## config.mk

```make
export PLATFORM = ihp-sg13g2
export DESIGN_NAME = data_bus_master_arbiter
export DESIGN_NICKNAME = d
export VERILOG_FILES = /design/src/rtl/data_bus_master_arbiter.sv
export SDC_FILE = /design/constraint.sdc
export NUM_CORES = 1
export LEC_CHECK = 0
export ABC_CLOCK_PERIOD_IN_PS = 1700
export BUFFER_PORTS_ARGS = -buffer_cell sg13g2_buf_2
export CAP_MARGIN = 10
export CORE_ASPECT_RATIO = 0.75
export CORE_UTILIZATION = 38
export CTS_CLUSTER_SIZE = 6
export DETAILED_ROUTE_END_ITERATION = 12
export HOLD_SLACK_MARGIN = 0.05
export PLACE_DENSITY = 0.95
export SETUP_SLACK_MARGIN = 0.4
export SYNTH_ARGS = -nofsm -noshare
export SYNTH_HDL_FRONTEND = slang
export SYNTH_SLANG_ARGS = --single-unit
export TNS_END_PERCENT = 20
```

## constraint.sdc

```tcl
create_clock -name clk -period 1.7 [get_ports clk]
set_clock_uncertainty 0.15 [all_clocks]
set_input_delay 0.085 -clock clk [delete_from_list [all_inputs] [get_ports clk]]
set_output_delay 0.085 -clock clk [all_outputs]
set_load 0.03 [all_outputs]
```

## src/rtl/data_bus_master_arbiter.sv

```systemverilog
`default_nettype none
// ============================================================================
// Module   : data_bus_master_arbiter
// Brief    : Shares one ibex data bus slave port between two masters using
//            round-robin arbitration, and routes in-order responses back to
//            their owners. Optional counters: DATA_BUS_ARB_PERF_CNT_EN.
// Revision : 1.0 - initial release
// ============================================================================

module data_bus_master_arbiter #(
    parameter int MAX_OUTSTANDING = 2,
    parameter int ID_FIFO_AW      = 1
) (
    input  logic        clk,
    input  logic        rst,

    input  logic        m0_req,
    input  logic        m0_we,
    input  logic [3:0]  m0_be,
    input  logic [31:0] m0_addr,
    input  logic [31:0] m0_wdata,
    output logic        m0_gnt,
    output logic        m0_rvalid,
    output logic [31:0] m0_rdata,
    output logic        m0_err,

    input  logic        m1_req,
    input  logic        m1_we,
    input  logic [3:0]  m1_be,
    input  logic [31:0] m1_addr,
    input  logic [31:0] m1_wdata,
    output logic        m1_gnt,
    output logic        m1_rvalid,
    output logic [31:0] m1_rdata,
    output logic        m1_err,

    output logic        s_req,
    output logic        s_we,
    output logic [3:0]  s_be,
    output logic [31:0] s_addr,
    output logic [31:0] s_wdata,
    input  logic        s_gnt,
    input  logic        s_rvalid,
    input  logic [31:0] s_rdata,
    input  logic        s_err,

    output logic        protocol_err
`ifdef DATA_BUS_ARB_PERF_CNT_EN
    ,
    output logic [31:0] m0_grant_cnt,
    output logic [31:0] m1_grant_cnt,
    output logic [31:0] contention_cnt
`endif
);

    localparam logic [ID_FIFO_AW:0]   c_max_cnt  = (ID_FIFO_AW + 1)'(MAX_OUTSTANDING);
    localparam logic [ID_FIFO_AW-1:0] c_last_ptr = ID_FIFO_AW'(MAX_OUTSTANDING - 1);

    // Ownership FIFO: one id bit per granted-but-unanswered transaction
    logic [(2**ID_FIFO_AW)-1:0] r_id_mem;
    logic [ID_FIFO_AW-1:0]      r_wr_ptr;
    logic [ID_FIFO_AW-1:0]      r_rd_ptr;
    logic [ID_FIFO_AW:0]        r_count;

    logic r_rr;
    logic r_hold_valid;
    logic r_hold_id;
    logic r_protocol_err;

    logic w_sel;
    logic w_sel_req;
    logic w_fifo_empty;
    logic w_pop;
    logic w_has_space;
    logic w_issue;
    logic w_push;
    logic w_head_id;
    logic w_route;
    logic w_fwd;

    function automatic logic [ID_FIFO_AW-1:0] ptr_inc(input logic [ID_FIFO_AW-1:0] p);
        return (p == c_last_ptr) ? '0 : p + ID_FIFO_AW'(1);
    endfunction

    always_comb begin
        w_sel = r_rr;
        if (r_hold_valid) begin
            w_sel = r_hold_id;
        end else if (m0_req && !m1_req) begin
            w_sel = 1'b0;
        end else if (m1_req && !m0_req) begin
            w_sel = 1'b1;
        end
    end

    assign w_fwd        = !rst;
    assign w_sel_req    = w_sel ? m1_req : m0_req;
    assign w_fifo_empty = (r_count == '0);
    assign w_pop        = w_fwd && s_rvalid && !w_fifo_empty;
    // A response retiring this cycle frees a slot for a same-cycle grant
    assign w_has_space  = (r_count != c_max_cnt) || w_pop;
    assign w_issue      = w_fwd && w_has_space && w_sel_req;
    assign w_push       = w_issue && s_gnt;

    assign s_req   = w_issue;
    assign s_we    = w_fwd && (w_sel ? m1_we : m0_we);
    assign s_be    = w_fwd ? (w_sel ? m1_be    : m0_be)    : '0;
    assign s_addr  = w_fwd ? (w_sel ? m1_addr  : m0_addr)  : '0;
    assign s_wdata = w_fwd ? (w_sel ? m1_wdata : m0_wdata) : '0;

    assign m0_gnt = w_push && !w_sel;
    assign m1_gnt = w_push &&  w_sel;

    assign w_head_id = r_id_mem[r_rd_ptr];
    assign w_route   = w_fwd && !w_fifo_empty;

    assign m0_rvalid = w_route && !w_head_id && s_rvalid;
    assign m0_rdata  = (w_route && !w_head_id) ? s_rdata : '0;
    assign m0_err    = w_route && !w_head_id && s_err;
    assign m1_rvalid = w_route &&  w_head_id && s_rvalid;
    assign m1_rdata  = (w_route &&  w_head_id) ? s_rdata : '0;
    assign m1_err    = w_route &&  w_head_id && s_err;

    assign protocol_err = r_protocol_err;

    always_ff @(posedge clk) begin
        if (rst) begin
            r_id_mem       <= '0;
            r_wr_ptr       <= '0;
            r_rd_ptr       <= '0;
            r_count        <= '0;
            r_rr           <= 1'b0;
            r_hold_valid   <= 1'b0;
            r_hold_id      <= 1'b0;
            r_protocol_err <= 1'b0;
        end else begin
            if (w_push) begin
                r_id_mem[r_wr_ptr] <= w_sel;
                r_wr_ptr           <= ptr_inc(r_wr_ptr);
            end
            if (w_pop) begin
                r_rd_ptr <= ptr_inc(r_rd_ptr);
            end
            if (w_push && !w_pop) begin
                r_count <= r_count + 1'b1;
            end else if (!w_push && w_pop) begin
                r_count <= r_count - 1'b1;
            end

            // Freeze the selection until the interconnect accepts it
            if (w_push) begin
                r_rr         <= ~w_sel;
                r_hold_valid <= 1'b0;
            end else if (w_issue && !s_gnt) begin
                r_hold_valid <= 1'b1;
                r_hold_id    <= w_sel;
            end

            if (s_rvalid && w_fifo_empty) begin
                r_protocol_err <= 1'b1;
            end
        end
    end

`ifdef DATA_BUS_ARB_PERF_CNT_EN
    logic [31:0] r_m0_grant_cnt;
    logic [31:0] r_m1_grant_cnt;
    logic [31:0] r_contention_cnt;

    always_ff @(posedge clk) begin
        if (rst) begin
            r_m0_grant_cnt   <= '0;
            r_m1_grant_cnt   <= '0;
            r_contention_cnt <= '0;
        end else begin
            if (m0_gnt) begin
                r_m0_grant_cnt <= r_m0_grant_cnt + 32'd1;
            end
            if (m1_gnt) begin
                r_m1_grant_cnt <= r_m1_grant_cnt + 32'd1;
            end
            if (m0_req && m1_req && !m0_gnt && !m1_gnt) begin
                r_contention_cnt <= r_contention_cnt + 32'd1;
            end
        end
    end

    assign m0_grant_cnt   = r_m0_grant_cnt;
    assign m1_grant_cnt   = r_m1_grant_cnt;
    assign contention_cnt = r_contention_cnt;
`else
    // Counters are absent in this build.
`endif

endmodule

`default_nettype wire

```

# Word level (Yosys, flattened, before mapping)
# Index checks and enable logic that the tools add are counted.
[op_classes]
add_sub_neg = 4
magnitude_cmp = 3
n_eq_ne = 1
n_mux = 22
n_bitwise = 2
n_reduce_logical = 36
[ops]
columns = ["op", "count"]
rows = [
  ["32-bit two-way mux", 6],
  ["1-bit logical AND", 22],
  ["1-bit two-way mux", 10],
  ["1-bit zero test", 9],
  ["4-bit two-way mux", 2],
  ["1-bit by 2-bit less-than comparator with 1-bit output, second input constant", 2],
  ["2-bit two-way mux", 2],
  ["1-bit adder, second input constant", 2],
  ["2-bit by 1-bit adder with 2-bit output, second input constant", 1],
  ["2-bit bitwise mux", 1],
  ["2-bit zero test", 1],
  ["2-bit inequality test, second input constant", 1],
  ["1-bit NOT", 2],
  ["2-bit AND reduction", 1],
  ["2-bit nonzero test", 1],
  ["2-bit OR reduction", 1],
  ["2-bit by 1-bit subtractor with 2-bit output, second input constant", 1],
  ["1-bit demux with 1-bit select", 1],
  ["1-bit greater-or-equal comparator, second input constant", 1],
  ["1-bit logical OR", 1],
]
[totals]
reg_bits = 10
input_bits = 177
output_inout_bits = 141
word_cells = 76

# Longest topological paths before layout
# Gate-level depths: netlist of run 1.
[depth]
depth_word = 12
depth_mapped = 7
mapped_depth_nobuf = 5

# Least setup slack after synthesis of run 1
# OpenSTA, ideal clock, no wires.
[synth_path]
path_kind = "register to register"
from = "register r_hold_id"
to = "register r_hold_valid"
setup_ns = 0.132
t_arrival_ns = 1.041
required_time_ns = 1.418
path_slack_ns = 0.377
path_stages_with_launch = 6
n_path_buf = 0
synth_period_minus_slack_ns = 1.323
path_cell_list = "dfrbpq_1 mux2_1 nor2b_2 nor4_1 nor2_1 nor3_1"
[synth_via]
elab_chain_cells = 5
word_cells_on_any_way = 6
classes_between = "mux (2); reduce/logical (4)"
[synth_rtl]
columns = ["item", "line", "rtl"]
rows = [
  ["start, declared", "67", "logic r_hold_id;"],
  ["start signal, assigned", "156", "r_hold_id <= w_sel;"],
  ["1-bit two-way mux *", "87", "if (r_hold_valid) begin"],
  ["1-bit two-way mux *", "97", "assign w_sel_req = w_sel ? m1_req : m0_req;"],
  ["1-bit logical AND *", "102", "assign w_issue = w_fwd && w_has_space && w_sel_req;"],
  ["via s_req", "37", "output logic s_req,"],
  ["1-bit logical AND", "103", "assign w_push = w_issue && s_gnt;"],
  ["2-bit OR reduction (no line)", "-", ""],
  ["end signal, assigned", "133", "r_hold_valid <= 1'b0;"],
  ["end signal, assigned", "153", "r_hold_valid <= 1'b0;"],
  ["end signal, assigned", "155", "r_hold_valid <= 1'b1;"],
  ["end, declared", "66", "logic r_hold_valid;"],
]
# The timed path passes the listed nets; every way through them passes the cells marked *.
# A chain may end at the register's enable or synchronous reset.

# Worst setup path after layout of run 1
[layout_path]
from = "input port rst"
to = "output port s_addr[11]"
[layout_via]
elab_chain_cells = 1
[layout_rtl]
columns = ["item", "line", "rtl"]
rows = [
  ["start, declared", "15", "input logic rst,"],
  ["32-bit two-way mux", "108", "assign s_addr = w_fwd ? (w_sel ? m1_addr : m0_addr) : '0;"],
  ["end, declared", "40", "output logic [31:0] s_addr,"],
]
# No other way between the ends.

==> results of run 1 <==
==> cell type report <==
cell class	instances	area, sq um
Clock buffer	3	43.55
Inverter	3	18.14
Timing Repair Buffer	383	4565
Multi-Input combinational cell	328	3239
Fill cell	323	1150
Sequential cell	10	491.7
Tie cell	10	72.58
==> cells in the final DEF (no fill, tap or decap), drive strengths merged, types with 3 or more instances in the layout <==
cell and count:
buf 383, nand2 141, a21oi 76, and2 69, nor2 10, tiehi 10, dfrbpq 10, nor2b 6
nor3 5, o21ai 4, mux2 4, xnor2 3, dlygate4sd3 3, inv 3, nor4 3
==> power groups by stage <==
| stage | combinational (mW) | sequential (mW) | clock, mW |
|---|---|---|---|
| floorplan | 0.386 | 0.341 | 0 |
| global placement | 0.641 | 0.341 | 0 |
| detailed placement | 0.662 | 0.342 | 0 |
| CTS | 0.913 | 0.338 | 0.120 |
| global route | 1.08 | 0.340 | 0.126 |
| finish | 1.04 | 0.339 | 0.122 |
==> path summary, 6_finish.rpt <==
kind	slack (ns)	cells past startpoint	endpoint
setup / recovery	0.13	7	s_addr[11]
hold / removal	0.1	3	r_rr
setup reg to reg	0.37	8	r_id_mem[1]
hold reg to reg	0.17	2	r_id_mem[1]
==> repair_timing <==
item | CTS | global route
endpoints found under the setup margin | 130 | 142
gates resized for setup | 189 | 59
endpoints found under the hold margin | 2 | 0
hold buffers | 3 | 0
pin swaps | 57 | 20
setup buffers | 9 | 2
cloned | 0 | 0
==> logic make-up (layout without fill, tap and decap cells) <==
group	Yosys count	after routing	share of synthesized area [%]
other	1	10	0.1905
multiplexers	4	4	1.905
buffers and inverters	35	389	13.19
AND/OR/NAND/NOR	241	241	51.67
AO/OA/AOI/OAI	80	80	19.05
XOR/XNOR	3	3	1.143
flip-flops	10	10	12.86
==> critical path: cells and delay by family <==
family          cells  cell delay (ns)
buf+inv             6             1.15
compound gates      1             0.10
==> routing by layer <==
layer   vias to the layer above  track usage [%]
Metal2                     2087            42.77
Metal1                     1926                -
Metal5                        -                0
Metal3                      381            21.43
Metal4                        8           0.7176
==> through the flow <==
step	power (mW)	hold slack, ns	instances
6_report	1.496	0.09910	737
5_1_grt	1.544	0.1172	737
4_1_cts	1.370	0.05188	735
3_5_place_dp	1.004	0.1278	720
3_3_place_gp	0.9820	0.1139	720
2_1_floorplan	0.7279	0.05458	383
==> state kept, by name, summed over array words and instances, names as in the netlist <==
register,cells
r_hold_id,1
r_wr_ptr,1
r_hold_valid,1
r_rd_ptr,1
protocol_err,1
r_rr,1
r_count,2
r_id_mem,2
==> metrics.txt, run 1 <==
clock buffer depth=2; VDD IR max=3.047 mV; Max Slew Vio Count=0; top cell type's share of synthesized area=26.86%; CTS tree=built; area post-placement=6684 sq um; CORE AREA=9580 sq um; Area contributors post-synth=nand2_1 (27%), a21oi_1 (18%), and2_1 (16%); Ys Warns=1; die area=18330 sq um; DRT Pass-1 Iters=4; Worst-path clk slew=0.04 ns; CTS sink count=10; Rows=22; switching share of power=38.98%; number of placed I/O pins=318; crit end category=primary output; Fin. Hold Viols=0; cell taking the most area after synthesis=nand2_1; HPWL Detailed=roughly 17 mm; Comb power frac=69.2%; count leader, synth=nand2_1; final core occ=87.99%; pre-CTS WS=approximately 0.2 ns; RR Startpoint=r_rr; RSZ-0062 raised after global routing=true; setup ws final=0.1261 ns; fraction of layout cells with a size suffix above 1=a little over three fifths; max_cap viols=0; Num CTS Buffers=3; H-tree depth=1; Worst Hold Class=in -> reg; synth cell count leaders=nand2_1 (141), a21oi_1 (76), and2_1 (69); highest metal layer with signal wires=Metal5; tap cells=0; first-pass GRT wire length=31.62 mm; Syn Inst Count=around 370; crit path launch=rst; Metal4 wire length=2.461 mm; synthesized area per cell=10.19 sq um; WL/cell=roughly 34 um; DIE HEIGHT=121.7 um; DR iter-0 viols=363; hold wc startpoint=rst; startpoint types=input pin; initial core utilization=39.77%; vias per cell=between 5 and 6; final instance area=8430 sq um; WL Metal2=~13 mm; Worst-Skew Late Latency=0.17 ns; number of global-route vias before repair=3983; final WL=25.14 mm; worst path cell trace=buf_2, buf_2, buf_1, buf_1, buf_1, a21oi_1, buf_2; Max Clk Rate=635.4 MHz; Int Pwr=0.9126 mW; Psw=0.5831 mW; TNS Setup=0 ns; WP data arrival=1.34 ns; DR vias=4402; flop and latch count out of synthesis=10; LEAKAGE=187.6 nW; post-route antenna net violation count=0; Tot GR Track Use=15.54%; Slew HR=between 80% and 90%; Worst Path Required=1.46 ns; Flop pwr share=22.6%; slowest CP cell=buf_1; final setup fails=0; Placer Congestion=0.6032; post-synthesis cell type count=26; Inserted Diodes=0; Clock Power Share=8.2%; P&R area growth vs syn=121.2%; Critical Path Fanout Max=8; DRC Markers=0; Mapped Area=3810 sq um; largest net degree at the start of global routing=9; worst slew pin tran=0.2653 ns; CTS root buffer=buf_4; final net count=916; max-fanout violation count=0; Die Width=approximately 150 um; max incr delay on CP=roughly 0.29 ns; WL Metal3=9.463 mm; pwr dens=177.5 nW/um^2; Most used DFF post-synth=dfrbpq_1; grt ovf=0; Tmin final=1.574 ns; Port Buf Inserts=317; post-synthesis sequential area ratio=12.86%; run status=finished clean; period utilisation layout=92.58%; kind of critical path=in -> out; initial antenna violation count=0
Power figures use the tool's default switching activity.
==> inputs of run 2 (changes only) <==
CORE_UTILIZATION = 31   (was 38)
PLACE_DENSITY = 0.81   (was 0.95)
==> run 2 against run 1 <==
Non-clock buffer count up 2. Cell count grew 0.27%. Power down 8.2%. Core utilization shrank 21 points. Count of clock-buffer cells in the layout stayed put. Combinational power is 11% lower. Critical path depth increased by 2. Highest routed layer is now Metal4.
==> metrics.txt, run 2 (same netlist as run 1, synthesis figures left out) <==
first-pass GRT wire length=28.25 mm; LEAKAGE=~330 nW; Max Slew Vio Count=0; Worst-path clk slew=0.04 ns; setup slack on the worst flop-to-flop path=roughly 0.45 ns; Top Registers=r_count: 2 flops, r_id_mem: 2 flops; CORE AREA=12070 sq um; WP data arrival=1.29 ns; area post-placement=6675 sq um; vias per cell=5.130; worst slew pin tran=about 0.26 ns; worst path cell trace=nor2b_1, o21ai_1, o21ai_1, buf_4, buf_16, buf_1, nand2_1, a21oi_2, buf_8; slowest CP cell=dfrbpq_2; DIE HEIGHT=around 130 um; Max Clk Rate=654.2 MHz; pwr dens=around 170 nW/um^2; final instance area=just over 8000 sq um; kind of critical path=reg -> out; WL/cell=27.74 um; max incr delay on CP=~0.19 ns; HPWL Detailed=~17 mm; post-route antenna net violation count=0; initial antenna violation count=0; layout filler cell count=649; Worst Path Buf+Inv=4; run status=finished clean; commonest non-fill, non-tap cell in the layout=buf_2; Tmin final=1.529 ns; CTS tree=built; WL Metal3=about 7.8 mm; H-tree depth=1; Metal4 wire length=725 um; Rows=25; Worst Hold Class=in -> reg; RSZ-0062 raised after global routing=true; commonest non-fill, non-tap cells in the layout=buf_2 (293), nand2_1 (108), and2_1 (68), buf_8 (45), a21oi_2 (40); DRC Markers=0; Num CTS Buffers=3; clock buffer depth=2; number of placed I/O pins=318; VDD IR max=between 2 and 2.5 mV; period utilisation layout=89.92%; Critical Path Fanout Max=8; cell mode on critical path=o21ai_1; max_cap viols=0; final setup fails=0; CTS sink count=10; max-fanout violation count=0; final net count=~920; P&R area growth vs syn=112.8%; final WL=20.50 mm; WL Metal2=11.97 mm; number of global-route vias before repair=3686; grt ovf=0; DR vias=3791; initial core utilization=31.58%; die area=21360 sq um; CTS root buffer=buf_4; tap cells=0; Worst path top cell family by delay=buffers and inverters; final core occ=~67%; Port Buf Inserts=317; crit end category=primary output; Worst-Skew Late Latency=0.16 ns; Worst Path Required=1.46 ns; Die Width=163.0 um; fraction of layout cells with a size suffix above 1=approximately three fifths; Inserted Diodes=0; DRT Pass-1 Iters=4; largest net degree at the start of global routing=9; Fin. Hold Viols=0; Slew HR=89.71%; worst hold margin=0.07484 ns; Placer Congestion=0.6103; TNS Setup=0 ns; Tot GR Track Use=11.72%; startpoint types=flop; pre-CTS WS=around 0.17 ns; setup ws final=0.1714 ns; DR iter-0 viols=roughly 250
run 2: cell types whose count changed in the layout (fill, tap and decap cells not counted), moves of 4 or more:
cell | before | now
buf_4 | 4 | 13
buf_8 | 49 | 45
buf_16 | 11 | 4
buf_1 | 26 | 30
nand2_1 | 83 | 108
nand2_2 | 58 | 33
run 2: final timing paths:
kind                start           end  cells after the start
min              s_rvalid    r_count[1]                      4
max                  r_rr    s_addr[11]                      9
min reg2reg  protocol_err  protocol_err                      2
max reg2reg          r_rr          r_rr                      7
run 2: area by class of cell:
class,count,area (sq um),area share [%]
Clock buffer,3,43.55,0.5370
Inverter,3,16.33,0.2014
Multi-Input combinational cell,328,3168,39.07
Tie cell,10,72.58,0.8951
Timing Repair Buffer,385,4313,53.19
Sequential cell,10,495.3,6.109
run 2: metrics by stage:
stage | power [mW] | std cells
2_1_floorplan | 0.7279 | 383
3_3_place_gp | 0.9870 | 720
3_5_place_dp | 1.002 | 720
4_1_cts | 1.276 | 733
5_1_grt | 1.440 | 739
6_report | 1.374 | 739
run 2: timing repair:
item | 4_1_cts | 5_1_grt
cloned | 0 | 0
hold buffers | 3 | 0
setup buffers | 7 | 6
pin swaps | 40 | 15
resized for setup | 125 | 85
endpoints found under the setup margin | 136 | 141
hold endpoints to repair | 2 | 0
run 2: worst reg2reg max path: cells and delay by family, from the launching register on:
| kind | cells | stage delay [ns] |
|---|---|---|
| buf+inv | 2 | 0.21 |
| mux | 1 | 0.21 |
| flops | 1 | 0.19 |
| compound gates | 2 | 0.21 |
| simple gates | 2 | 0.16 |
run 2: layer usage:
metal,part of all wire (%),GRT usage [%],vias up
Metal3,38,16.08,115
Metal2,58,32.32,1748
Metal4,3.5,0.2535,0
Metal5,0,0,-
Metal1,-,-,1928
run 2: report_power, final:
part / internal, mW / switching (mW) / total (mW)
logic: 0.458 / 0.464 / 0.922
clock network: 0.0646 / 0.0474 / 0.112
registers: 0.333 / 0.00637 / 0.339
total: 0.856 / 0.518 / 1.37
==> inputs of run 3 (changes only) <==
ABC_AREA = 1   (was default)
BUFFER_PORTS_ARGS = default   (was -buffer_cell sg13g2_buf_2)
DONT_BUFFER_PORTS = 1   (was default)
PLACE_DENSITY = 0.51   (was 0.81)
==> run 3 against run 2 <==
Largest power group unchanged. Clock power increased by 6%. Critical path type unchanged. The run now ends with hold timing unresolved. Synthesized area shrank 5.2%. Cell count decreased by 32%. Critical endpoint is now m0_rdata[8]. Cell area down 34%. Wire length is 22% lower.
==> metrics.txt, run 3 <==
first-pass GRT wire length=21.28 mm; final net count=679; Worst path top cell family by delay=buffers and inverters; final setup fails=0; post-route antenna net violation count=0; DRT Pass-1 Iters=4; worst path cell trace=inv_2, o21ai_1, buf_1, nand2_2, buf_8, buf_1, nor2_1; P&R area growth vs syn=48.67%; DR vias=around 2900; DIE HEIGHT=128.5 um; Syn Inst Count=around 420; Post-Place Cells=469; Worst-path clk slew=0.04 ns; CTS root buffer=buf_4; number of placed I/O pins=~320; Max Slew Vio Count=0; Crit. path cell count=7; commonest non-fill, non-tap cells in the layout=inv_1 (110), o21ai_1 (73), a21oi_2 (56), nor2_2 (53), buf_1 (48); clock buffer depth=2; vias per cell=around 5.8; run status=complete, but fails checks; worst hold margin=-0.1864 ns; flop and latch count out of synthesis=10; HPWL Detailed=roughly 13 mm; RSZ-0062 raised after global routing=true; violated checks=hold timing; slowest CP cell=nor2_1; max_cap viols=0; cell taking the most area after synthesis=a21oi_1; Worst Path Required=1.46 ns; Port Buf Inserts=0; startpoint types=flop; Tmin final=1.384 ns; crit end category=primary output; Tot GR Track Use=a little under a tenth; fraction of layout cells with a size suffix above 1=roughly 37%; commonest non-fill, non-tap cell in the layout=inv_1; grt ovf=0; Ys Warns=1; WL Metal2=8.828 mm; Inserted Diodes=0; area post-placement=approximately 4000 sq um; tap cells=0; period utilisation layout=81.40%; synth cell count leaders=inv_1 (113), a21oi_1 (76), nor2_1 (74); top cell type's share of synthesized area=a little under a fifth; Mapped Area=3612 sq um; initial core utilization=32.03%; die area=20510 sq um; Tot Pwr=1.685 mW; pwr dens=313.7 nW/um^2; Worst Path Buf+Inv=4; footprint of the multi-input gates=2745 sq um; Num CTS Buffers=3; layout filler cell count=702; Final Non-Filler Cells=500; initial antenna violation count=0; Critical Path Fanout Max=4; TNS Setup=0 ns; Area contributors post-synth=a21oi_1 (19%), o21ai_1 (18%), inv_1 (17%); Die Width=around 160 um; Worst Hold Class=in -> reg; Most used DFF post-synth=dfrbpq_1; cell mode on critical path=buf_1; Placer Congestion=0.6599; CTS sink count=10; Slew HR=86.16%; max incr delay on CP=between 0.2 and 0.3 ns; H-tree depth=1; synthesized area per cell=a little under 9 sq um; Top Registers=r_count: 2 flops, r_id_mem: 2 flops; max-fanout violation count=0; post-synthesis cell type count=20; LEAKAGE=408.2 nW; DR iter-0 viols=approximately 160; count leader, synth=inv_1; post-synthesis sequential area ratio=a little over an eighth; worst reg2reg path depth=10; CTS tree=built; Hold Path Cell Cnt=1; final instance area=5371 sq um; VDD IR max=3.485 mV; largest net degree at the start of global routing=12; # hold bufs at CTS=3; Max Clk Rate=722.7 MHz; CORE AREA=about 11000 sq um; final WL=15.96 mm; Metal4 wire length=541 um; Fin. Hold Viols=7; worst slew pin tran=0.3471 ns; Rows=24; WL Metal3=6.584 mm; kind of critical path=reg -> out; Worst-Skew Late Latency=0.17 ns; register area=roughly 500 sq um; DRC Markers=0; WP data arrival=1.15 ns; WL/cell=31.93 um; number of global-route vias before repair=roughly 2700
## run 3: power by group
group	total [mW]	switching [mW]	internal [mW]
logic	1.18	0.744	0.435
registers	0.386	0.0197	0.367
clock network	0.119	0.0540	0.0648
total	1.68	0.818	0.866
## run 3: path summary, 6_finish.rpt
check / startpoint / end / slack (ns)
setup reg to reg: r_hold_valid / r_id_mem[0] / 0.32
hold reg to reg: r_rr / r_rr / 0.17
hold / removal: rst / r_count[1] / -0.19
setup / recovery: r_rd_ptr / m0_rdata[8] / 0.32
## run 3: cells by family (layout without fill, tap and decap cells)
family                    after synthesis  in the layout  share of synthesized area, %
and+or+nand+nor                       110            110                         23.91
xor gates and xnor gates                1              1                        0.4018
AOI/OAI and AO/OA                     150            150                         37.82
buffers and inverters                 146            219                         24.11
other                                   1             10                        0.2009
DFF                                    10             10                         13.56
## run 3: final cells by class
type                            instances  area share [%]
Clock buffer                            3          0.8108
Inverter                              115           11.82
Multi-Input combinational cell        261           51.11
Sequential cell                        10           9.291
Tie cell                               10           1.351
Timing Repair Buffer                  101           25.61
## run 3: timing repair
| action | in CTS | in global routing |
|---|---|---|
| endpoints found under the setup margin | 143 | 145 |
| setup buffers | 16 | 9 |
| endpoints found under the hold margin | 10 | 7 |
| pin swaps | 9 | 16 |
| resized for setup | 162 | 42 |
## run 3: metrics by stage
stage / hold WS (ns) / setup slack (ns) / util (%)
after global routing: -0.1878 / 0.2345 / 47.62
after detailed placement: -0.004656 / 0.2923 / 35.55
after floorplan: 0.04923 / 0.3230 / -
after CTS: -0.1868 / 0.3370 / 44.50
final: -0.1864 / 0.3163 / 47.62
after global placement: -0.006305 / 0.3230 / 35.55
## run 3: metal layers
metal / up-vias / share of wire [%] / GRT usage [%]
Metal1: 1438 / - / -
Metal2: 1375 / 55 / 24.52
Metal3: 109 / 41 / 14.00
Metal4: 2 / 3.4 / 0.1863
Metal5: - / 0.063 / 0
